--- config.mk ---
export PLATFORM = ihp-sg13g2
export DESIGN_NAME = mrv1_lsu_flat
export DESIGN_NICKNAME = d
export VERILOG_FILES = /design/src/rtl/mrv1_lsu_pkg.sv /design/src/rtl/mrv1_lsu_if.sv /design/src/rtl/mrv1_fifo.sv /design/src/rtl/mrv1_lsu.sv /design/src/flat_wrapper.sv
export SDC_FILE = /design/constraint.sdc
export NUM_CORES = 1
export LEC_CHECK = 0
export BUFFER_PORTS_ARGS = -buffer_cell sg13g2_buf_2
export CORE_ASPECT_RATIO = 2
export CORE_MARGIN = 18
export CORE_UTILIZATION = 40
export DETAILED_ROUTE_END_ITERATION = 8
export GPL_TIMING_DRIVEN = 0
export PLACE_DENSITY_LB_ADDON = 0.1
export SLEW_MARGIN = 10
export SYNTH_ARGS = -nofsm -noshare
export SYNTH_HDL_FRONTEND = slang
export SYNTH_SLANG_ARGS = --single-unit
--- constraint.sdc ---
create_clock -name clk_i -period 3.4 [get_ports clk_i]
set_input_delay 0.51 -clock clk_i [delete_from_list [all_inputs] [get_ports clk_i]]
set_output_delay 0.51 -clock clk_i [all_outputs]
set_load 0.005 [all_outputs]
--- src/rtl/mrv1_lsu_pkg.sv ---
// Shared types and helpers for the mrv1 load/store unit.
// Holds the access-size enum, the outstanding-queue entry layout and the
// byte-lane helpers used for store formatting and load extraction.
package mrv1_lsu_pkg;

    localparam int LSU_LANES = 4;

    typedef enum logic [1:0] {
        BYTE = 2'd0,
        HALF = 2'd1,
        WORD = 2'd2,
        ILL  = 2'd3
    } lsu_size_e;

    // Per-op state needed to format the response once it comes back.
    typedef struct packed {
        lsu_size_e  size;
        logic       sgn;
        logic [1:0] off;
        logic       we;
    } lsu_q_entry_t;

    function automatic logic lsu_misaligned(lsu_size_e size, logic [1:0] off);
        return (size == HALF && off[0]) || (size == WORD && off != 2'b00) || (size == ILL);
    endfunction

    function automatic logic [LSU_LANES-1:0] lsu_be(lsu_size_e size, logic [1:0] off);
        case (size)
            BYTE:    return 4'b0001 << off;
            HALF:    return 4'b0011 << off;
            default: return 4'hF;
        endcase
    endfunction

    function automatic logic [31:0] lsu_wdata(lsu_size_e size, logic [31:0] d);
        case (size)
            BYTE:    return {LSU_LANES{d[7:0]}};
            HALF:    return {2{d[15:0]}};
            default: return d;
        endcase
    endfunction

    function automatic logic [31:0] lsu_extract(logic [31:0] rdata, lsu_size_e size,
                                                logic [1:0] off, logic sgn);
        logic [31:0] sh;
        sh = rdata >> {off, 3'b000};
        case (size)
            BYTE:    return sgn ? {{24{sh[7]}}, sh[7:0]} : {24'd0, sh[7:0]};
            HALF:    return sgn ? {{16{sh[15]}}, sh[15:0]} : {16'd0, sh[15:0]};
            default: return sh;
        endcase
    endfunction

endpackage

--- src/rtl/mrv1_lsu_if.sv ---
// Data-memory request/response bus between the LSU (master) and memory (slave).
interface mrv1_lsu_if;
    logic        dmem_req_vld_o;
    logic        dmem_req_rdy_i;
    logic [31:0] dmem_req_addr_o;
    logic        dmem_req_w_en_o;
    logic [3:0]  dmem_req_w_be_o;
    logic [31:0] dmem_req_w_data_o;
    logic        dmem_resp_vld_i;
    logic        dmem_resp_err_i;
    logic [31:0] dmem_resp_r_data_i;

    modport master (
        output dmem_req_vld_o, dmem_req_addr_o, dmem_req_w_en_o,
               dmem_req_w_be_o, dmem_req_w_data_o,
        input  dmem_req_rdy_i, dmem_resp_vld_i, dmem_resp_err_i, dmem_resp_r_data_i
    );

    modport slave (
        input  dmem_req_vld_o, dmem_req_addr_o, dmem_req_w_en_o,
               dmem_req_w_be_o, dmem_req_w_data_o,
        output dmem_req_rdy_i, dmem_resp_vld_i, dmem_resp_err_i, dmem_resp_r_data_i
    );
endinterface

--- src/rtl/mrv1_fifo.sv ---
// Generic synchronous show-ahead FIFO with occupancy count.
// DEPTH_P must be a power of two so the pointers wrap naturally.
module mrv1_fifo #(
    parameter int WIDTH_P = 8,
    parameter int DEPTH_P = 4,
    localparam int AW_LP  = $clog2(DEPTH_P)
) (
    input  logic               clk_i,
    input  logic               rst_i,
    input  logic               push_i,
    input  logic [WIDTH_P-1:0] data_i,
    input  logic               pop_i,
    output logic [WIDTH_P-1:0] data_o,
    output logic [AW_LP:0]     count_o,
    output logic               empty_o
);
    logic [WIDTH_P-1:0] mem_q [DEPTH_P];
    logic [AW_LP-1:0]   wr_ptr_q;
    logic [AW_LP-1:0]   rd_ptr_q;
    logic [AW_LP:0]     count_q;
    logic               push_ok;
    logic               pop_ok;

    assign pop_ok  = pop_i & (count_q != '0);
    assign push_ok = push_i & ((count_q != (AW_LP+1)'(DEPTH_P)) | pop_ok);
    assign data_o  = mem_q[rd_ptr_q];
    assign count_o = count_q;
    assign empty_o = (count_q == '0);

    // Storage needs no reset: entries are only read once written.
    always_ff @(posedge clk_i) begin
        if (push_ok) mem_q[wr_ptr_q] <= data_i;
    end

    // Pointer and occupancy bookkeeping.
    always_ff @(posedge clk_i or posedge rst_i) begin
        if (rst_i) begin
            wr_ptr_q <= '0;
            rd_ptr_q <= '0;
            count_q  <= '0;
        end else begin
            if (push_ok) wr_ptr_q <= wr_ptr_q + 1'b1;
            if (pop_ok)  rd_ptr_q <= rd_ptr_q + 1'b1;
            case ({push_ok, pop_ok})
                2'b10:   count_q <= count_q + 1'b1;
                2'b01:   count_q <= count_q - 1'b1;
                default: count_q <= count_q;
            endcase
        end
    end
endmodule

--- src/rtl/mrv1_lsu.sv ---
// mrv1 pipelined multithreaded load/store unit.
// Computes src0+imm, sends aligned ops to dmem through a one-entry request
// slot, tracks them in an in-order queue and formats the responses.
// Misaligned ops never reach dmem; they complete with an error once all
// older ops have drained. Optional counters: define MRV1_LSU_STATS_EN.
module mrv1_lsu
    import mrv1_lsu_pkg::*;
#(
    parameter int DATA_WIDTH_P      = 32,
    parameter int ITAG_WIDTH_P      = 3,
    parameter int NUM_TW_P          = 8,
    parameter int MAX_OUTSTANDING_P = 4,
    localparam int TID_WIDTH_LP     = $clog2(NUM_TW_P)
) (
    input  logic                    clk_i,
    input  logic                    rst_i,
    input  logic                    lsu_req_i,
    output logic                    lsu_rdy_o,
    input  logic [DATA_WIDTH_P-1:0] lsu_src0_i,
    input  logic [DATA_WIDTH_P-1:0] lsu_imm_i,
    input  logic [DATA_WIDTH_P-1:0] lsu_w_data_i,
    input  logic                    lsu_w_en_i,
    input  logic [1:0]              lsu_size_i,
    input  logic                    lsu_signed_i,
    input  logic [ITAG_WIDTH_P-1:0] lsu_itag_i,
    input  logic [TID_WIDTH_LP-1:0] lsu_tid_i,
    output logic                    lsu_done_o,
    output logic [DATA_WIDTH_P-1:0] lsu_res_o,
    output logic                    lsu_err_o,
    output logic [ITAG_WIDTH_P-1:0] lsu_itag_o,
    output logic [TID_WIDTH_LP-1:0] lsu_tid_o,
    mrv1_lsu_if.master              dmem,
    output logic [31:0]             stat_ld_cnt_o,
    output logic [31:0]             stat_st_cnt_o,
    output logic [31:0]             stat_err_cnt_o
);
    localparam int CNT_W = $clog2(MAX_OUTSTANDING_P) + 1;
    localparam int ENT_W = ITAG_WIDTH_P + TID_WIDTH_LP + $bits(lsu_q_entry_t);

    logic [DATA_WIDTH_P-1:0] addr;
    lsu_size_e               req_size;
    logic                    misaligned, accept, push, pop, mis_done;
    logic [CNT_W-1:0]        q_count;
    logic                    q_empty;
    lsu_q_entry_t            push_ent, head_ent;
    logic [ENT_W-1:0]        push_data, head_data;
    logic [ITAG_WIDTH_P-1:0] head_itag;
    logic [TID_WIDTH_LP-1:0] head_tid;

    logic                    rdy_en_q;
    logic                    req_vld_q;
    logic [DATA_WIDTH_P-1:0] req_addr_q;
    logic                    req_we_q;
    logic [3:0]              req_be_q;
    logic [DATA_WIDTH_P-1:0] req_wdata_q;
    logic                    pend_err_q;
    logic [ITAG_WIDTH_P-1:0] pend_itag_q;
    logic [TID_WIDTH_LP-1:0] pend_tid_q;
    logic                    done_q;
    logic                    err_q;
    logic [DATA_WIDTH_P-1:0] res_q;
    logic [ITAG_WIDTH_P-1:0] itag_q;
    logic [TID_WIDTH_LP-1:0] tid_q;

    assign addr       = lsu_src0_i + lsu_imm_i;
    assign req_size   = lsu_size_e'(lsu_size_i);
    assign misaligned = lsu_misaligned(req_size, addr[1:0]);

    // rdy_en_q keeps ready low while reset is held and for the reset cycle itself.
    assign lsu_rdy_o = rdy_en_q & ~pend_err_q & (~req_vld_q | dmem.dmem_req_rdy_i)
                     & (q_count < CNT_W'(MAX_OUTSTANDING_P));
    assign accept    = lsu_req_i & lsu_rdy_o;
    assign push      = accept & ~misaligned;
    assign pop       = dmem.dmem_resp_vld_i & ~q_empty;
    // Error completes only once every older op has left both slot and queue.
    assign mis_done  = pend_err_q & q_empty & ~req_vld_q;

    assign push_ent  = '{size: req_size, sgn: lsu_signed_i, off: addr[1:0], we: lsu_w_en_i};
    assign push_data = {lsu_itag_i, lsu_tid_i, push_ent};
    assign {head_itag, head_tid, head_ent} = head_data;

    mrv1_fifo #(
        .WIDTH_P (ENT_W),
        .DEPTH_P (MAX_OUTSTANDING_P)
    ) u_outstanding_q (
        .clk_i   (clk_i),
        .rst_i   (rst_i),
        .push_i  (push),
        .data_i  (push_data),
        .pop_i   (pop),
        .data_o  (head_data),
        .count_o (q_count),
        .empty_o (q_empty)
    );

    // Ready enable: rises on the first clock after reset is released.
    always_ff @(posedge clk_i or posedge rst_i) begin
        if (rst_i) rdy_en_q <= 1'b0;
        else       rdy_en_q <= 1'b1;
    end

    // Request slot: loaded on aligned accept, held stable until dmem takes it.
    always_ff @(posedge clk_i or posedge rst_i) begin
        if (rst_i) begin
            req_vld_q   <= 1'b0;
            req_addr_q  <= '0;
            req_we_q    <= 1'b0;
            req_be_q    <= '0;
            req_wdata_q <= '0;
        end else if (push) begin
            req_vld_q   <= 1'b1;
            req_addr_q  <= {addr[DATA_WIDTH_P-1:2], 2'b00};
            req_we_q    <= lsu_w_en_i;
            req_be_q    <= lsu_be(req_size, addr[1:0]);
            req_wdata_q <= lsu_wdata(req_size, lsu_w_data_i);
        end else if (req_vld_q & dmem.dmem_req_rdy_i) begin
            req_vld_q   <= 1'b0;
        end
    end

    // Pending misaligned op: blocks issue until it has completed.
    always_ff @(posedge clk_i or posedge rst_i) begin
        if (rst_i) begin
            pend_err_q  <= 1'b0;
            pend_itag_q <= '0;
            pend_tid_q  <= '0;
        end else if (accept & misaligned) begin
            pend_err_q  <= 1'b1;
            pend_itag_q <= lsu_itag_i;
            pend_tid_q  <= lsu_tid_i;
        end else if (mis_done) begin
            pend_err_q  <= 1'b0;
        end
    end

    // Completion port: one registered done pulse per response or misaligned op.
    always_ff @(posedge clk_i or posedge rst_i) begin
        if (rst_i) begin
            done_q <= 1'b0;
            err_q  <= 1'b0;
            res_q  <= '0;
            itag_q <= '0;
            tid_q  <= '0;
        end else begin
            done_q <= pop | mis_done;
            err_q  <= 1'b0;
            res_q  <= '0;
            if (pop) begin
                itag_q <= head_itag;
                tid_q  <= head_tid;
                err_q  <= dmem.dmem_resp_err_i;
                if (!dmem.dmem_resp_err_i && !head_ent.we)
                    res_q <= lsu_extract(dmem.dmem_resp_r_data_i, head_ent.size,
                                         head_ent.off, head_ent.sgn);
            end else if (mis_done) begin
                itag_q <= pend_itag_q;
                tid_q  <= pend_tid_q;
                err_q  <= 1'b1;
            end
        end
    end

    assign lsu_done_o = done_q;
    assign lsu_err_o  = err_q;
    assign lsu_res_o  = res_q;
    assign lsu_itag_o = itag_q;
    assign lsu_tid_o  = tid_q;

    assign dmem.dmem_req_vld_o    = req_vld_q;
    assign dmem.dmem_req_addr_o   = req_addr_q;
    assign dmem.dmem_req_w_en_o   = req_we_q;
    assign dmem.dmem_req_w_be_o   = req_be_q;
    assign dmem.dmem_req_w_data_o = req_wdata_q;

`ifdef MRV1_LSU_STATS_EN
    logic        done_we_q;
    logic [31:0] ld_cnt_q, st_cnt_q, err_cnt_q;

    // Remember whether the completing op was a store, for classification.
    always_ff @(posedge clk_i or posedge rst_i) begin
        if (rst_i) done_we_q <= 1'b0;
        else       done_we_q <= pop & head_ent.we;
    end

    // Saturating completion counters, sampled while done is high.
    always_ff @(posedge clk_i or posedge rst_i) begin
        if (rst_i) begin
            ld_cnt_q  <= '0;
            st_cnt_q  <= '0;
            err_cnt_q <= '0;
        end else if (done_q) begin
            if (err_q) begin
                if (err_cnt_q != '1) err_cnt_q <= err_cnt_q + 1'b1;
            end else if (done_we_q) begin
                if (st_cnt_q != '1) st_cnt_q <= st_cnt_q + 1'b1;
            end else begin
                if (ld_cnt_q != '1) ld_cnt_q <= ld_cnt_q + 1'b1;
            end
        end
    end

    assign stat_ld_cnt_o  = ld_cnt_q;
    assign stat_st_cnt_o  = st_cnt_q;
    assign stat_err_cnt_o = err_cnt_q;
`else
    assign stat_ld_cnt_o  = '0;
    assign stat_st_cnt_o  = '0;
    assign stat_err_cnt_o = '0;
`endif

`ifndef SYNTHESIS
    resp_needs_outstanding_a: assert property (@(posedge clk_i) disable iff (rst_i)
        dmem.dmem_resp_vld_i |-> !q_empty);
`endif

endmodule

--- src/flat_wrapper.sv ---
// flat-port wrapper written by rule: the top's interface ports become plain ports
module mrv1_lsu_flat import mrv1_lsu_pkg::*;
#(
    parameter int DATA_WIDTH_P      = 32,
    parameter int ITAG_WIDTH_P      = 3,
    parameter int NUM_TW_P          = 8,
    parameter int MAX_OUTSTANDING_P = 4,
    localparam int TID_WIDTH_LP     = $clog2(NUM_TW_P)
)
  (clk_i, rst_i, lsu_req_i, lsu_rdy_o, lsu_src0_i, lsu_imm_i, lsu_w_data_i, lsu_w_en_i, lsu_size_i, lsu_signed_i, lsu_itag_i, lsu_tid_i, lsu_done_o, lsu_res_o, lsu_err_o, lsu_itag_o, lsu_tid_o, stat_ld_cnt_o, stat_st_cnt_o, stat_err_cnt_o, dmem_dmem_req_vld_o, dmem_dmem_req_addr_o, dmem_dmem_req_w_en_o, dmem_dmem_req_w_be_o, dmem_dmem_req_w_data_o, dmem_dmem_req_rdy_i, dmem_dmem_resp_vld_i, dmem_dmem_resp_err_i, dmem_dmem_resp_r_data_i);
  mrv1_lsu_if dmem_i ();
  input  logic clk_i;
  input  logic rst_i;
  input  logic lsu_req_i;
  output logic lsu_rdy_o;
  input  logic [DATA_WIDTH_P-1:0] lsu_src0_i;
  input  logic [DATA_WIDTH_P-1:0] lsu_imm_i;
  input  logic [DATA_WIDTH_P-1:0] lsu_w_data_i;
  input  logic lsu_w_en_i;
  input  logic [1:0] lsu_size_i;
  input  logic lsu_signed_i;
  input  logic [ITAG_WIDTH_P-1:0] lsu_itag_i;
  input  logic [TID_WIDTH_LP-1:0] lsu_tid_i;
  output logic lsu_done_o;
  output logic [DATA_WIDTH_P-1:0] lsu_res_o;
  output logic lsu_err_o;
  output logic [ITAG_WIDTH_P-1:0] lsu_itag_o;
  output logic [TID_WIDTH_LP-1:0] lsu_tid_o;
  output logic [31:0] stat_ld_cnt_o;
  output logic [31:0] stat_st_cnt_o;
  output logic [31:0] stat_err_cnt_o;
  output wire logic [$bits(dmem_i.dmem_req_vld_o)-1:0] dmem_dmem_req_vld_o;
  output wire logic [$bits(dmem_i.dmem_req_addr_o)-1:0] dmem_dmem_req_addr_o;
  output wire logic [$bits(dmem_i.dmem_req_w_en_o)-1:0] dmem_dmem_req_w_en_o;
  output wire logic [$bits(dmem_i.dmem_req_w_be_o)-1:0] dmem_dmem_req_w_be_o;
  output wire logic [$bits(dmem_i.dmem_req_w_data_o)-1:0] dmem_dmem_req_w_data_o;
  input wire logic [$bits(dmem_i.dmem_req_rdy_i)-1:0] dmem_dmem_req_rdy_i;
  input wire logic [$bits(dmem_i.dmem_resp_vld_i)-1:0] dmem_dmem_resp_vld_i;
  input wire logic [$bits(dmem_i.dmem_resp_err_i)-1:0] dmem_dmem_resp_err_i;
  input wire logic [$bits(dmem_i.dmem_resp_r_data_i)-1:0] dmem_dmem_resp_r_data_i;
  assign dmem_dmem_req_vld_o = dmem_i.dmem_req_vld_o;
  assign dmem_dmem_req_addr_o = dmem_i.dmem_req_addr_o;
  assign dmem_dmem_req_w_en_o = dmem_i.dmem_req_w_en_o;
  assign dmem_dmem_req_w_be_o = dmem_i.dmem_req_w_be_o;
  assign dmem_dmem_req_w_data_o = dmem_i.dmem_req_w_data_o;
  assign dmem_i.dmem_req_rdy_i = dmem_dmem_req_rdy_i;
  assign dmem_i.dmem_resp_vld_i = dmem_dmem_resp_vld_i;
  assign dmem_i.dmem_resp_err_i = dmem_dmem_resp_err_i;
  assign dmem_i.dmem_resp_r_data_i = dmem_dmem_resp_r_data_i;
  mrv1_lsu #(.DATA_WIDTH_P(DATA_WIDTH_P), .ITAG_WIDTH_P(ITAG_WIDTH_P), .NUM_TW_P(NUM_TW_P), .MAX_OUTSTANDING_P(MAX_OUTSTANDING_P)) u_core (.clk_i(clk_i), .rst_i(rst_i), .lsu_req_i(lsu_req_i), .lsu_rdy_o(lsu_rdy_o), .lsu_src0_i(lsu_src0_i), .lsu_imm_i(lsu_imm_i), .lsu_w_data_i(lsu_w_data_i), .lsu_w_en_i(lsu_w_en_i), .lsu_size_i(lsu_size_i), .lsu_signed_i(lsu_signed_i), .lsu_itag_i(lsu_itag_i), .lsu_tid_i(lsu_tid_i), .lsu_done_o(lsu_done_o), .lsu_res_o(lsu_res_o), .lsu_err_o(lsu_err_o), .lsu_itag_o(lsu_itag_o), .lsu_tid_o(lsu_tid_o), .dmem(dmem_i), .stat_ld_cnt_o(stat_ld_cnt_o), .stat_st_cnt_o(stat_st_cnt_o), .stat_err_cnt_o(stat_err_cnt_o));
endmodule
--- ihp-sg13g2_excerpts/config.mk ---
# Some lines of ihp-sg13g2/config.mk
# A value set with ?= is a default, which the design's own settings replace.
export DONT_USE_CELLS += \
sg13g2_lgcp_1 \
sg13g2_sighold \
sg13g2_slgcp_1 \
sg13g2_dfrbp_2
export IO_PLACER_V ?= Metal2
export IO_PLACER_H ?= Metal3
export MIN_ROUTING_LAYER    ?= Metal2
export MAX_ROUTING_LAYER    ?= Metal5
--- ihp-sg13g2_excerpts/tech.lef ---
# Some lines of ihp-sg13g2/lef/sg13g2_tech.lef
LAYER Metal2
  TYPE ROUTING ;
  DIRECTION VERTICAL ;
  PITCH 0.48 ;
  WIDTH 0.20 ;
END Metal2
LAYER Metal3
  TYPE ROUTING ;
  DIRECTION HORIZONTAL ;
  PITCH 0.42 ;
  WIDTH 0.20 ;
END Metal3
LAYER Metal4
  TYPE ROUTING ;
  DIRECTION VERTICAL ;
  PITCH 0.48 ;
  WIDTH 0.20 ;
END Metal4
LAYER Metal5
  TYPE ROUTING ;
  DIRECTION HORIZONTAL ;
  PITCH 0.42 ;
  WIDTH 0.20 ;
END Metal5
# Some lines of ihp-sg13g2/lef/sg13g2_stdcell.lef
SITE CoreSite
  CLASS CORE ;
  SIZE 0.48 BY 3.78 ;
END CoreSite
--- ihp-sg13g2_excerpts/setRC.tcl ---
# Some lines of ihp-sg13g2/setRC.tcl
# kohm/um and pF/um, for estimates until the routed wires are extracted.
set_layer_rc -layer Metal2 -resistance 2.53519E-03 -capacitance 1.69121E-04
set_layer_rc -layer Metal3 -resistance 1.54329E-03 -capacitance 1.82832E-04
set_layer_rc -layer Metal4 -resistance 6.31424E-04 -capacitance 1.66454E-04
set_layer_rc -layer Metal5 -resistance 6.84051E-04 -capacitance 8.57431E-05
set_wire_rc -signal -resistance 2.07259E-03 -capacitance 1.73072E-04
set_wire_rc -clock -resistance 2.48603E-03 -capacitance 1.44812E-04
--- ihp-sg13g2_excerpts/cells.lib ---
/* Excerpt of the cell library that the flow read, with its values unchanged. Cells: for some kinds
   of gate, the type with the most total area after synthesis of the first run. Some cells of the
   worst setup path after layout of the first run are included. Delay tables are given for some arcs
   of that path. Other cells, attributes and tables are omitted. */
/* ihp-sg13g2/lib/sg13g2_stdcell_typ_1p20V_25C.lib */
library (sg13g2_stdcell_typ_1p20V_25C) {
  delay_model : table_lookup;
  capacitive_load_unit (1,pf);
  leakage_power_unit : "1pW";
  time_unit : "1ns";
  voltage_unit : "1V";
  nom_temperature : 25;
  nom_voltage : 1.2;
  operating_conditions (sg13g2_stdcell_typ_1p20V_25C) {
    process : 1;
    temperature : 25;
    voltage : 1.2;
  }
  lu_table_template (TIMING_DELAY_7x7ds1) {
    variable_1 : input_net_transition;
    variable_2 : total_output_net_capacitance;
  }
  cell (sg13g2_buf_1) {
    area : 7.2576;
    cell_leakage_power : 110.317;
    pin (X) {
      direction : "output";
      function : "A";
    }
    pin (A) {
      direction : "input";
      capacitance : 0.00226339;
      rise_capacitance : 0.00229273;
      fall_capacitance : 0.00223405;
    }
  }
  cell (sg13g2_buf_4) {
    area : 14.5152;
    pin (X) {
      direction : "output";
      function : "A";
      timing () {
        related_pin : "A";
        timing_sense : positive_unate;
        timing_type : combinational;
        cell_rise (TIMING_DELAY_7x7ds1) {
          index_1 ("0.0186, 0.0966, 0.174, 0.3294, 0.6408, 1.263, 2.5074");
          index_2 ("0.001, 0.0936, 0.156, 0.2592, 0.432, 0.72, 1.2");
          values ( \
            "0.0708627, 0.146472, 0.190494, 0.262318, 0.382614, 0.582578, 0.915767", \
            "0.112562, 0.189354, 0.233147, 0.305124, 0.425221, 0.625319, 0.958699", \
            "0.142069, 0.221334, 0.264958, 0.336668, 0.456993, 0.657009, 0.989728", \
            "0.186016, 0.270647, 0.313167, 0.384914, 0.504516, 0.704125, 1.03711", \
            "0.250398, 0.343617, 0.387176, 0.458528, 0.576566, 0.774763, 1.10751", \
            "0.343592, 0.452729, 0.497676, 0.567669, 0.685707, 0.882699, 1.21466", \
            "0.476174, 0.609273, 0.659483, 0.731131, 0.84833, 1.04444, 1.3752" \
          );
        }
      }
    }
    pin (A) {
      direction : "input";
      capacitance : 0.00370215;
      rise_capacitance : 0.0038592;
      fall_capacitance : 0.00354511;
    }
  }
  cell (sg13g2_dfrbpq_1) {
    area : 48.9888;
    cell_leakage_power : 510.516;
    pin (Q) {
      direction : "output";
      function : "IQ";
    }
    pin (CLK) {
      direction : "input";
      capacitance : 0.00276968;
      rise_capacitance : 0.00296935;
      fall_capacitance : 0.00253673;
    }
    pin (D) {
      direction : "input";
      capacitance : 0.00141962;
      rise_capacitance : 0.00140953;
      fall_capacitance : 0.00142972;
    }
    pin (RESET_B) {
      direction : "input";
      capacitance : 0.00508666;
      rise_capacitance : 0.00509659;
      fall_capacitance : 0.00507838;
    }
    ff (IQ,IQN) {
      clear : "RESET_B'";
      clocked_on : "CLK";
      next_state : "D";
    }
  }
  cell (sg13g2_mux2_1) {
    area : 18.144;
    cell_leakage_power : 246.339;
    pin (X) {
      direction : "output";
      function : "(!S*A0)+(S*A1)";
    }
    pin (A0) {
      direction : "input";
      capacitance : 0.00278055;
      rise_capacitance : 0.00282301;
      fall_capacitance : 0.00273808;
    }
    pin (A1) {
      direction : "input";
      capacitance : 0.00288461;
      rise_capacitance : 0.0029269;
      fall_capacitance : 0.00284232;
    }
    pin (S) {
      direction : "input";
      capacitance : 0.00505031;
      rise_capacitance : 0.00509659;
      fall_capacitance : 0.00500403;
    }
  }
  cell (sg13g2_nor3_1) {
    area : 9.072;
    pin (Y) {
      direction : "output";
      function : "!(A+B+C)";
      timing () {
        related_pin : "A";
        timing_sense : negative_unate;
        timing_type : combinational;
        cell_fall (TIMING_DELAY_7x7ds1) {
          index_1 ("0.0186, 0.0966, 0.174, 0.3294, 0.6408, 1.263, 2.5074");
          index_2 ("0.001, 0.0234, 0.039, 0.0648, 0.108, 0.18, 0.3");
          values ( \
            "0.0278029, 0.0786997, 0.112268, 0.167292, 0.258999, 0.411497, 0.665395", \
            "0.0590057, 0.125673, 0.161481, 0.217407, 0.309087, 0.461483, 0.715203", \
            "0.0774816, 0.161785, 0.203353, 0.263944, 0.358093, 0.510699, 0.764345", \
            "0.102843, 0.216692, 0.26917, 0.342482, 0.448096, 0.60715, 0.861856", \
            "0.136892, 0.296937, 0.368279, 0.46441, 0.595926, 0.780998, 1.05418", \
            "0.17963, 0.408639, 0.510187, 0.642554, 0.821055, 1.05737, 1.38524", \
            "0.229591, 0.550907, 0.699447, 0.892119, 1.14014, 1.46802, 1.89721" \
          );
        }
      }
    }
    pin (A) {
      direction : "input";
      capacitance : 0.00301098;
      rise_capacitance : 0.00297013;
      fall_capacitance : 0.00305182;
    }
    pin (B) {
      direction : "input";
      capacitance : 0.00302226;
      rise_capacitance : 0.00301265;
      fall_capacitance : 0.00303188;
    }
    pin (C) {
      direction : "input";
      capacitance : 0.00289876;
      rise_capacitance : 0.00297618;
      fall_capacitance : 0.00282134;
    }
  }
  cell (sg13g2_o21ai_1) {
    area : 9.072;
    cell_leakage_power : 126.64;
    pin (Y) {
      direction : "output";
      function : "!((A1+A2)*B1)";
    }
    pin (A1) {
      direction : "input";
      capacitance : 0.00337155;
      rise_capacitance : 0.00346418;
      fall_capacitance : 0.00327892;
    }
    pin (A2) {
      direction : "input";
      capacitance : 0.0033406;
      rise_capacitance : 0.00352754;
      fall_capacitance : 0.00315366;
    }
    pin (B1) {
      direction : "input";
      capacitance : 0.00320963;
      rise_capacitance : 0.00329962;
      fall_capacitance : 0.00311964;
    }
  }
}
* Word-level counts from Yosys, hierarchy flattened
Memory sizes are Yosys's and may differ from the RTL's.
Index checks and enable logic that the tools add are counted.
** Operators by class
- $lt $le $gt $ge :: 1
- Reduce and logical (&&, ||, !) cells :: 16
- Shift operators :: 3
- Bitwise gates (word level) :: 19
- $add $sub $neg :: 5
- Equality and inequality tests :: 7
- Mux-type cells :: 20
** Operators with widths (number)
- 2-to-1 mux 32 bit :: 4
- case mux 32 bit (2 select lines) :: 2
- adder 32 bit :: 1
- right shift 32 x 5 -> 32 bit :: 1
- AND 1 bit :: 12
- 2-to-1 mux 3 bit :: 4
- nonzero test 2 bit :: 5
- 2-to-1 mux 1 bit :: 8
- case mux 4 bit (2 select lines) :: 1
- equality test 2 x 1 -> 1 bit (second input constant) :: 3
- equality test 2 bit (second input constant) :: 3
- case mux 3 bit (2 select lines) :: 1
- adder 2 x 1 -> 2 bit (second input constant) :: 2
- logical NOT 2 bit :: 2
- NOT 1 bit :: 4
- left shift 1 x 2 -> 4 bit (first input constant) :: 1
- left shift 2 x 2 -> 4 bit (first input constant) :: 1
- adder 3 x 1 -> 3 bit (second input constant) :: 1
- logical AND 1 bit :: 3
- logical NOT 3 bit :: 1
- < comparator 3 bit (second input constant) :: 1
- != test 3 bit (second input constant) :: 1
- OR 1 bit :: 3
- nonzero test 3 bit :: 1
- 3 further kinds :: 5
** Storage, ports and cells
- Memories :: 1
- Word-level logic and storage cells :: 89
- Bits in writable memories :: 48
- Input bits :: 144
- Bits in registers :: 123
** Memories
- u_core.u_outstanding_q.mem_q :: words 4, bits a word 12, rd ports 1, clocked after Yosys merged registers in 0, wr ports 1, line mrv1_fifo.sv:17 : logic [WIDTH_P-1:0] mem_q [DEPTH_P];

* Longest topological paths before layout
Gate-level depths: netlist of the first run.
- Depth after elaboration :: 10
- Depth in mapped cells :: 15

* Cells and area by module
Synthesis of the first run repeated with hierarchy kept, for this count alone.
** Second synthesis, totals
- Cells, all modules :: 1082
- Area total of the unflattened synthesis :: 18088.9 um^2
** Modules (own cells, without submodules)
- mrv1_lsu :: instances 1, area each 13533.0 um^2, seq. area each 5682.7 um^2, cells an instance 919
- mrv1_fifo :: instances 1, area each 4556.0 um^2, seq. area each 2694.4 um^2, cells an instance 163

* Worst setup path after synthesis of the first run
No wires, ideal clock.
- Kind :: input-to-reg
- Start :: in lsu_imm_i[0]
- End :: reg u_core.req_addr_q[29] (netlist: u_core.dmem.dmem_req_addr_o[29])
- Slack :: 1125 ps
- Data required time :: 3273 ps
- Cell stages on the path :: 14
- Arrival :: 2148 ps
- Buffers on the path :: 2
- Library setup time :: 127 ps
- Cell sequence :: buf_16 > a22oi_1 > o21ai_1 > a221oi_1 > buf_4 > a21o_1 > a22oi_1 > a221oi_1 > nor3_1 > nor3_2 > a21o_1 > o21ai_1 > xnor2_1 > o21ai_1
** Between the ends
- Cells in the longest elaborated chain, start to end :: 7
- Elaborated cells on any way between the ends :: 8
- Classes of those cells :: 1 x add/sub; 2 x bitwise; 5 x reduce/logical
** Ends and longest elaborated chain
- start, declared :: line flat_wrapper.sv:17 : input logic [DATA_WIDTH_P-1:0] lsu_imm_i;
- adder 32 bit * :: line mrv1_lsu.sv:65 : assign addr = lsu_src0_i + lsu_imm_i;
- nonzero test 2 bit :: line mrv1_lsu_pkg.sv:24 : return (size == HALF && off[0]) || (size == WORD && off != 2'b00) || (size == ILL);
- logical AND 1 bit :: line mrv1_lsu_pkg.sv:24
- logical OR 1 bit (2 in a row) :: line mrv1_lsu_pkg.sv:24
- NOT 1 bit :: line mrv1_lsu.sv:73 : assign push = accept & ~misaligned;
- AND 1 bit :: line mrv1_lsu.sv:73
- end signal, assigned :: line mrv1_lsu.sv:112 : req_addr_q <= {addr[DATA_WIDTH_P-1:2], 2'b00};
- end, declared :: line mrv1_lsu.sv:52 : logic [DATA_WIDTH_P-1:0] req_addr_q;
Every way passes the cells marked *; elsewhere a longest branch is shown, timed or not.
A chain may end at the register's enable or synchronous reset.

* Worst setup path in the final report of the first run
- Start :: in lsu_imm_i[1]
- End :: reg u_core.req_addr_q[29] (netlist: u_core.dmem.dmem_req_addr_o[29])
Same word-level chain as after synthesis.

* The excerpt's cells in the synthesized netlist of the first run
** Instances and area
- dfrbpq_1 :: number 171, total area 8377.1 um^2
- mux2_1 :: number 83, total area 1506.0 um^2
- buf_1 :: number 158, total area 1146.7 um^2
- o21ai_1 :: number 106, total area 961.6 um^2
- nor3_1 :: number 22, total area 199.6 um^2
- buf_4 :: number 4, total area 58.1 um^2
- types not in the excerpt (31) :: number 533, total area 5322.6 um^2
- total :: number 1077, total area 17571.6 um^2

* Worst setup path after layout of the first run, arc by arc
With extracted wires. A load is pins plus wire; the timer also models wire resistance, so a delay can differ from the table's value at that load.
** Start of the path
- Kind :: input-to-reg
- Arrival at the input port :: 0.5100 ns
** Arc by arc
- buf_2 :: arc A -> X, transitions fall -> fall, input wire delay 0.0001 ns, input transition 0.0002 ns, output load 0.0206 pF, arc delay 0.0784 ns, arrival at the output 0.5885 ns
- a22oi_1 :: arc B2 -> Y, transitions fall -> rise, input wire delay 0.0004 ns, input transition 0.0429 ns, output load 0.0087 pF, arc delay 0.1037 ns, arrival at the output 0.6927 ns
- o21ai_1 :: arc A2 -> Y, transitions rise -> fall, input wire delay 0.0001 ns, input transition 0.1098 ns, output load 0.0178 pF, arc delay 0.1460 ns, arrival at the output 0.8388 ns
- a221oi_1 :: arc B1 -> Y, transitions fall -> rise, input wire delay 0.0004 ns, input transition 0.1226 ns, output load 0.0046 pF, arc delay 0.1618 ns, arrival at the output 1.0009 ns
- buf_4 :: arc A -> X, transitions rise -> rise, input wire delay 0.0000 ns, input transition 0.1257 ns, output load 0.0282 pF, arc delay 0.1463 ns, arrival at the output 1.1473 ns
- a21o_1 :: arc A2 -> X, transitions rise -> rise, input wire delay 0.0004 ns, input transition 0.0472 ns, output load 0.0064 pF, arc delay 0.1138 ns, arrival at the output 1.2615 ns
- a22oi_1 :: arc A1 -> Y, transitions rise -> fall, input wire delay 0.0001 ns, input transition 0.0419 ns, output load 0.0407 pF, arc delay 0.2224 ns, arrival at the output 1.4840 ns
- a221oi_1 :: arc A2 -> Y, transitions fall -> rise, input wire delay 0.0022 ns, input transition 0.2480 ns, output load 0.0210 pF, arc delay 0.3710 ns, arrival at the output 1.8572 ns
- nor3_1 :: arc A -> Y, transitions rise -> fall, input wire delay 0.0004 ns, input transition 0.3240 ns, output load 0.0069 pF, arc delay 0.1315 ns, arrival at the output 1.9890 ns
- nor3_2 :: arc A -> Y, transitions fall -> rise, input wire delay 0.0001 ns, input transition 0.0894 ns, output load 0.0429 pF, arc delay 0.2808 ns, arrival at the output 2.2698 ns
- a21o_1 :: arc A2 -> X, transitions rise -> rise, input wire delay 0.0018 ns, input transition 0.2950 ns, output load 0.0043 pF, arc delay 0.1814 ns, arrival at the output 2.4530 ns
- o21ai_1 :: arc B1 -> Y, transitions rise -> fall, input wire delay 0.0000 ns, input transition 0.0377 ns, output load 0.0069 pF, arc delay 0.0618 ns, arrival at the output 2.5149 ns
- xnor2_1 :: arc A -> Y, transitions fall -> fall, input wire delay 0.0000 ns, input transition 0.0813 ns, output load 0.0043 pF, arc delay 0.1139 ns, arrival at the output 2.6288 ns
- o21ai_1 :: arc A2 -> Y, transitions fall -> rise, input wire delay 0.0000 ns, input transition 0.0520 ns, output load 0.0054 pF, arc delay 0.1026 ns, arrival at the output 2.7315 ns
** At the end point
- Arrival :: 2.7315 ns
- Data required time :: 3.5487 ns
- Slack :: 0.8172 ns

==> results.cfg, run 1 <==
[cts]
cts_tree = built
postCtsSetupBuffers = 0
cts_resized = 0
hold_buffers = 0
cts_sinks = 171
clock_latency_ns = 0.29
cts_max_level = 5
cts_buffer_depth = 3
numCtsBuffers = 49
path_clk_slew_ns = 0.02
clock-root-buffer = buf_16

[power_and_ir_drop]
peakVddDrop_mv = 6.94
power.total_mw = 9.37
p_leak_nw = 1400
p_per_area_nw_per_um2 = 399

[timing]
worst_pin_slew_ns = 0.552
final_max_slew_viol_count = 0
slew_headroom = 0.780
fmax_ghz = 0.387
hold_viol_final = 0
rsz0062_at_grt = false
setup_violations = 0
drv_fanout = 1
post-route-min-period_ns = 2.58
worst_slack_ns = 0.817
fin_skew_ns = 0.00774
post-route-period-util = 0.760

[setup_path]
critPathArrivalTime_ns = 2.73
cpPeakStageDelay_ns = 0.37
worst-path-max-fanout = 6
reg2reg_depth = 12
critical_path_class = primary input to register
cp.required_ns = 3.55
cpMaxStageDelayCell = a221oi_1
crit_family = compound AO/OA/AOI/OAI gates
worst-path-buf-inv = 2
cp-end-kind = register
path_cells = buf_2, a22oi_1, o21ai_1, a221oi_1, buf_4, a21o_1, a22oi_1, a221oi_1, nor3_1, nor3_2, a21o_1, o21ai_1, xnor2_1, o21ai_1
cpMostUsedCell = o21ai_1
path_depth = 14
cp-start-kind = primary input
r2r_start = u_core.u_outstanding_q.rd_ptr_q[0]
critPathLaunch = lsu_imm_i[1]

[yosys]
syn_inst = 1077
synth-main-ff-cell = dfrbpq_1
synth_compound_area_frac = 0.130
synth_comb_area_leader = simple AND/OR/NAND/NOR gates
synthSimpleGateAreaFrac = 0.140
postSynthAreaPerCell_sq_um = 16.3
ys_seq_elements = 171
synthMuxAreaShare = 0.110
synth_cell_types = 37
synthXorXnorAreaFrac = 0.0562
syn_area_sq_um = 17600
synth_seq_area_share = 0.477
yosys_warnings = 1

[finish]
finalNetCount = 1714
diodes = 0
instances_no_fill = 1579
final_util = 0.539
layout-drive-gt1-share = 0.191
syn_to_final_growth_pct = 33.7

[route]
drtIter0Drc = 411
routed_via_density = 5.46
routedWlPerCell_um = 29.5
num_vias = 8622
ant_nets = 0
drc_errors = 0
postRouteWirelength_mm = 46.6
dr.pass1.iters = 5

[global_route]
grt_overflow = 0
top_usage_layer = Metal2
grt_max_degree = 17
grtUsagemetal4 = 0.00757
gr-usage-metal3 = 0.145
first_global_vias = 8805
grt_pass1_wl_mm = 67.3
antenna_found_initial = 0
grt_use_metal2 = 0.261
grt_usage = 0.100

[outcome]
violations = fanout limit
status = finished, violations left

[placement]
portBuffers = 236
place_congestion = 0.572
dp_hpwl_mm = 38.8
dp.cells = 1519
dpl_worst_slack_ns = 0.546

[hold_path]
min_from = u_core.dmem.dmem_req_addr_o[11]
hold_depth = 2
min_path_type = register to register

[die]
die_w_um = 184
dieArea_sq_um = 61200
taps = 0
die_h_um = 332
core_region_area_sq_um = 43600
start_util = 0.403
rows = 78
ios = 351

[job]
cap_violations = 0
-- metal layers --
layer | up-vias | routed length [um]
Metal5 | - | 10
Metal4 | 2 | 2080
Metal3 | 211 | 19400
Metal2 | 3855 | 25100
Metal1 | 4554 | -
-- flip-flops by register name (all words and copies together) (netlist names) --
signal                           count
u_core.dmem.dmem_req_addr_o         30
u_core.dmem.dmem_req_vld_o           1
u_core.dmem.dmem_req_w_be_o          4
u_core.dmem.dmem_req_w_data_o       32
u_core.dmem.dmem_req_w_en_o          1
u_core.lsu_done_o                    1
u_core.lsu_err_o                     1
u_core.lsu_itag_o                    3
u_core.lsu_res_o                    32
u_core.lsu_tid_o                     3
u_core.pend_err_q                    1
u_core.pend_itag_q                   3
u_core.pend_tid_q                    3
u_core.rdy_en_q                      1
u_core.u_outstanding_q.count_o       3
u_core.u_outstanding_q.mem_q        48
u_core.u_outstanding_q.rd_ptr_q      2
u_core.u_outstanding_q.wr_ptr_q      2
-- layout by cell type (no fill, tap or decap), types with 13 or more instances in the layout --
cell type and n:
inv_1 46, buf_16 50, tielo 98, nand2_1 123
xor2_1 20, dfrbpq_1 171, buf_1 219, nor2_1 60
mux2_1 83, a21oi_1 92, buf_2 240, o21ai_1 106
tiehi 49, nand3_1 13, xnor2_1 48, a22oi_1 22
nor3_1 22, nor2b_1 35
-- power by group --
part | switching, mW | internal (mW)
sequential | 0.261 | 3.86
clock | 0.788 | 2.10
combinational | 1.17 | 1.20
-- worst register-to-register path, stage delays in order, from the launching register on --
cell      delay, ns
dfrbpq_1       0.16
buf_1          0.22
mux4_1         0.29
buf_1          0.10
buf_1          0.17
nor2_1         0.30
a22oi_1        0.21
nor2b_1        0.09
o21ai_1        0.07
buf_1          0.15
buf_1          0.12
buf_1          0.15
a21oi_1        0.10
-- through the flow --
stage	hold slack, ns	instance area [sq um]	setup TNS [ns]
after floorplan	0.260	18600	0
after detailed placement	0.277	21200	0
after global routing	0.296	23500	0
final	0.278	23500	0
after CTS	0.283	23500	0
after global placement	0.269	20800	-51.27
-- cells in the mapped netlist (8+ instances only) --
library cell  instances  area share
a21oi_1              92       0.047
buf_1               158       0.065
nor3_1               22       0.011
nand2_1             123       0.051
or2_1                 9      0.0046
inv_1                35       0.011
a22oi_1              22       0.014
mux4_1               11       0.024
mux2_1               83       0.086
xnor2_1              48       0.040
a221oi_1              8      0.0066
and2_1                9      0.0046
nand3_1              13      0.0067
a21o_1               11      0.0080
nor2_1               60       0.025
nor2b_1              35       0.018
nand2b_1              9      0.0046
dfrbpq_1            171        0.48
xor2_1               20       0.017
o21ai_1             106       0.055
-- cell families after synthesis --
logic type             count (synthesis)
multiplexers                          94
flip-flops                           171
other                                  2
buffers and inverters                204
AO/OA/AOI/OAI                        239
XOR/XNOR                              68
AND/OR/NAND/NOR                      299
-- final cells by class --
type	count	area, sq um
Buffer	169	1330
Clock buffer	49	2220
Clock inverter	11	59.9
Fill cell	2502	20100
Inverter	35	191
Multi-Input combinational cell	700	7660
Sequential cell	171	8380
Tie cell	147	1070
Timing Repair Buffer	297	2580
-- path summary, 6_finish.rpt --
check	to	slack, ns
worst max-delay path	u_core.dmem.dmem_req_addr_o[29]	0.82
min in group asynchronous	u_core.lsu_res_o[5]	0.69
worst max register to register	u_core.lsu_res_o[30]	1.15
max in group asynchronous	u_core.lsu_res_o[24]	1.76
worst min register to register	u_core.dmem.dmem_req_addr_o[11]	0.28
worst min-delay path	u_core.dmem.dmem_req_addr_o[11]	0.28
Power figures use the tool's default switching activity.
==> inputs of run 2 (changes only) <==
clock period = 2.2 ns   (was 3.4 ns; I/O delays follow)
==> run 2 against run 1 <==
Against the previous run: the flow still finishes with violations (fanout limit); global-route usage about the same; sequential cell count unchanged; first-iteration DRC count increased by 24%; register-to-register slack got worse by 1.0 ns; highest routed layer is now Metal4.
==> results.cfg, run 2 (same netlist as run 1, synthesis figures left out) <==
[outcome]
status = finished, violations left
violations = fanout limit

[route]
dr.pass1.iters = 4
wl_metal2_mm = 25.9
routed_via_density = 5.47
drtIter0Drc = 508
wl_metal3_mm = 19.5
dr_wl_metal4_mm = 1.74
postRouteWirelength_mm = 47.1
routedWlPerCell_um = 29.5
ant_nets = 0
drc_errors = 0
num_vias = 8728

[placement]
dp_hpwl_mm = 38.8
place_congestion = 0.572
portBuffers = 236
dpl_worst_slack_ns = -0.463
dp.cells = 1521

[setup_path]
r2r-end = u_core.lsu_res_o[26]
worst-path-max-fanout = 8
cpMaxStageDelayCell = xor2_1
critPathArrivalTime_ns = 2.24
cp-end-kind = register
critical_path_class = primary input to register
cpMostUsedCell = buf_1
ff2ff_setup_slack_ns = 0.15
path_cells = buf_2, xor2_1, xnor2_1, o21ai_1, a21oi_1, or2_1, buf_1, buf_4, buf_1, buf_1, buf_2, o21ai_1
r2r_start = u_core.u_outstanding_q.rd_ptr_q[0]
cpPeakStageDelay_ns = 0.23
reg2reg_depth = 12
cp.required_ns = 2.36
cp-start-kind = primary input

[power_and_ir_drop]
p_switching_mw = 3.44
p_clk_frac = 0.307
p_leak_nw = 1390
p_per_area_nw_per_um2 = 612
peakVddDrop_mv = 6.45
internal-power_mw = 11.1
swShare = 0.237
seq_power_share = 0.439
combPwrFrac = 0.254

[timing]
post-route-min-period_ns = 2.08
final_max_slew_viol_count = 0
fin_skew_ns = 0.00942
hold_viol_final = 0
worst_pin_slew_ns = 0.585
rsz0062_at_grt = true
worst_slack_ns = 0.120
setup_tns_ns = 0
whs_ns = 0.238
slew_headroom = 0.767
fmax_ghz = 0.481
setup_violations = 0
post-route-period-util = 0.946
drv_fanout = 1

[cts]
cts_max_level = 5
numCtsBuffers = 49
clock-root-buffer = buf_16
clock_latency_ns = 0.30
hold_buffers = 0
path_clk_slew_ns = 0.02
cts_sinks = 171
cts_tree = built
cts_buffer_depth = 3

[hold_path]
min_path_type = primary input to register
min_to = u_core.dmem.dmem_req_vld_o
min_from = dmem_dmem_req_rdy_i
hold_depth = 3

[die]
core_region_area_sq_um = 43600
ios = 351
die_w_um = 184
dieArea_sq_um = 61200
start_util = 0.403
rows = 78
taps = 0
die_h_um = 332

[global_route]
grt_overflow = 0
grt_pass1_wl_mm = 67.6
first_global_vias = 8763
grt_max_degree = 17
grt_usage = 0.100
antenna_found_initial = 0

[finish]
final_cell_mix = buf_2 (248), buf_1 (226), dfrbpq_1 (170)
final_common_cell = buf_2
final_util = 0.544
syn_to_final_growth_pct = 35.0
regMostFlops = u_core.u_outstanding_q.mem_q
diodes = 0
instances_no_fill = 1597
layout-drive-gt1-share = 0.201
finalNetCount = 1732
largest_reg_flops = 48

[job]
cap_violations = 0
## run 2: changes by cell type in the layout (fill, tap and decap cells not counted), moves of 2 or more
cell | before | now
buf_2 | 240 | 248
buf_1 | 219 | 226
buf_8 | 2 | 5
nor3_1 | 22 | 19
nor3_2 | 1 | 4
a21oi_1 | 92 | 90
a21oi_2 | 0 | 2
nor2_1 | 60 | 58
nor2_2 | 0 | 2
## run 2: timing repair
item / CTS / global route
pin swaps: 4 / 10
gates resized for setup: 2 / 14
endpoints found under the hold margin: 0 / 0
cloned: 0 / 0
setup endpoints to repair: 44 / 48
setup buffers: 5 / 12
## run 2: layout make-up
cell class	instances	area (sq um)
plain buffers	168	1330
clock buffers	49	2220
clock inverters	11	59.9
fillers	2519	19900
inverters	35	192
multi-input cells	700	7700
flip-flops and latches	171	8380
tie cells	147	1070
repair buffers	316	2780
## run 2: power groups by stage
stage | sequential (mW) | clock [mW] | combinational [mW]
floorplan | 6.30 | 0 | 2.22
global placement | 6.38 | 0 | 3.51
detailed placement | 6.38 | 0 | 3.68
CTS | 6.37 | 4.49 | 3.71
global route | 6.47 | 4.62 | 4.06
finish | 6.38 | 4.45 | 3.69
## run 2: worst max path at each step
stage | endpoint | startpoint | slack, ns | cells after the start
2_1_floorplan | u_core.dmem.dmem_req_addr_o[29] | lsu_imm_i[0] | 0.11 | 14
3_3_place_gp | u_core.dmem.dmem_req_addr_o[29] | lsu_src0_i[1] | -0.46 | 14
3_5_place_dp | u_core.dmem.dmem_req_addr_o[29] | lsu_src0_i[1] | -0.46 | 14
4_1_cts | u_core.u_outstanding_q.mem_q[2][10] | u_core.dmem.dmem_req_vld_o | 0.02 | 10
5_1_grt | u_core.dmem.dmem_req_addr_o[26] | lsu_imm_i[0] | -0.05 | 16
6_report | u_core.dmem.dmem_req_addr_o[18] | lsu_imm_i[1] | 0.12 | 12
## run 2: per-layer routing
layer / vias to the layer above / GRT usage / part of all wire
Metal1: 4595 / - / -
Metal2: 3936 / 0.262 / 0.55
Metal3: 197 / 0.143 / 0.41
Metal4: 0 / 0.00764 / 0.037
Metal5: - / 0 / 0
## run 2: critical path: cells and delay by family
family	cells	cell delay, ns
buffers and inverters	6	1.04
XOR/XNOR	2	0.43
AO/OA/AOI/OAI	3	0.33
AND/OR/NAND/NOR	1	0.10
## run 2: per-stage QoR
step	cell area (sq um)	total power, mW
finish	23700	14.5
global route	23700	15.2
CTS	23600	14.6
detailed placement	21200	10.1
global placement	20800	9.89
floorplan	18600	8.52
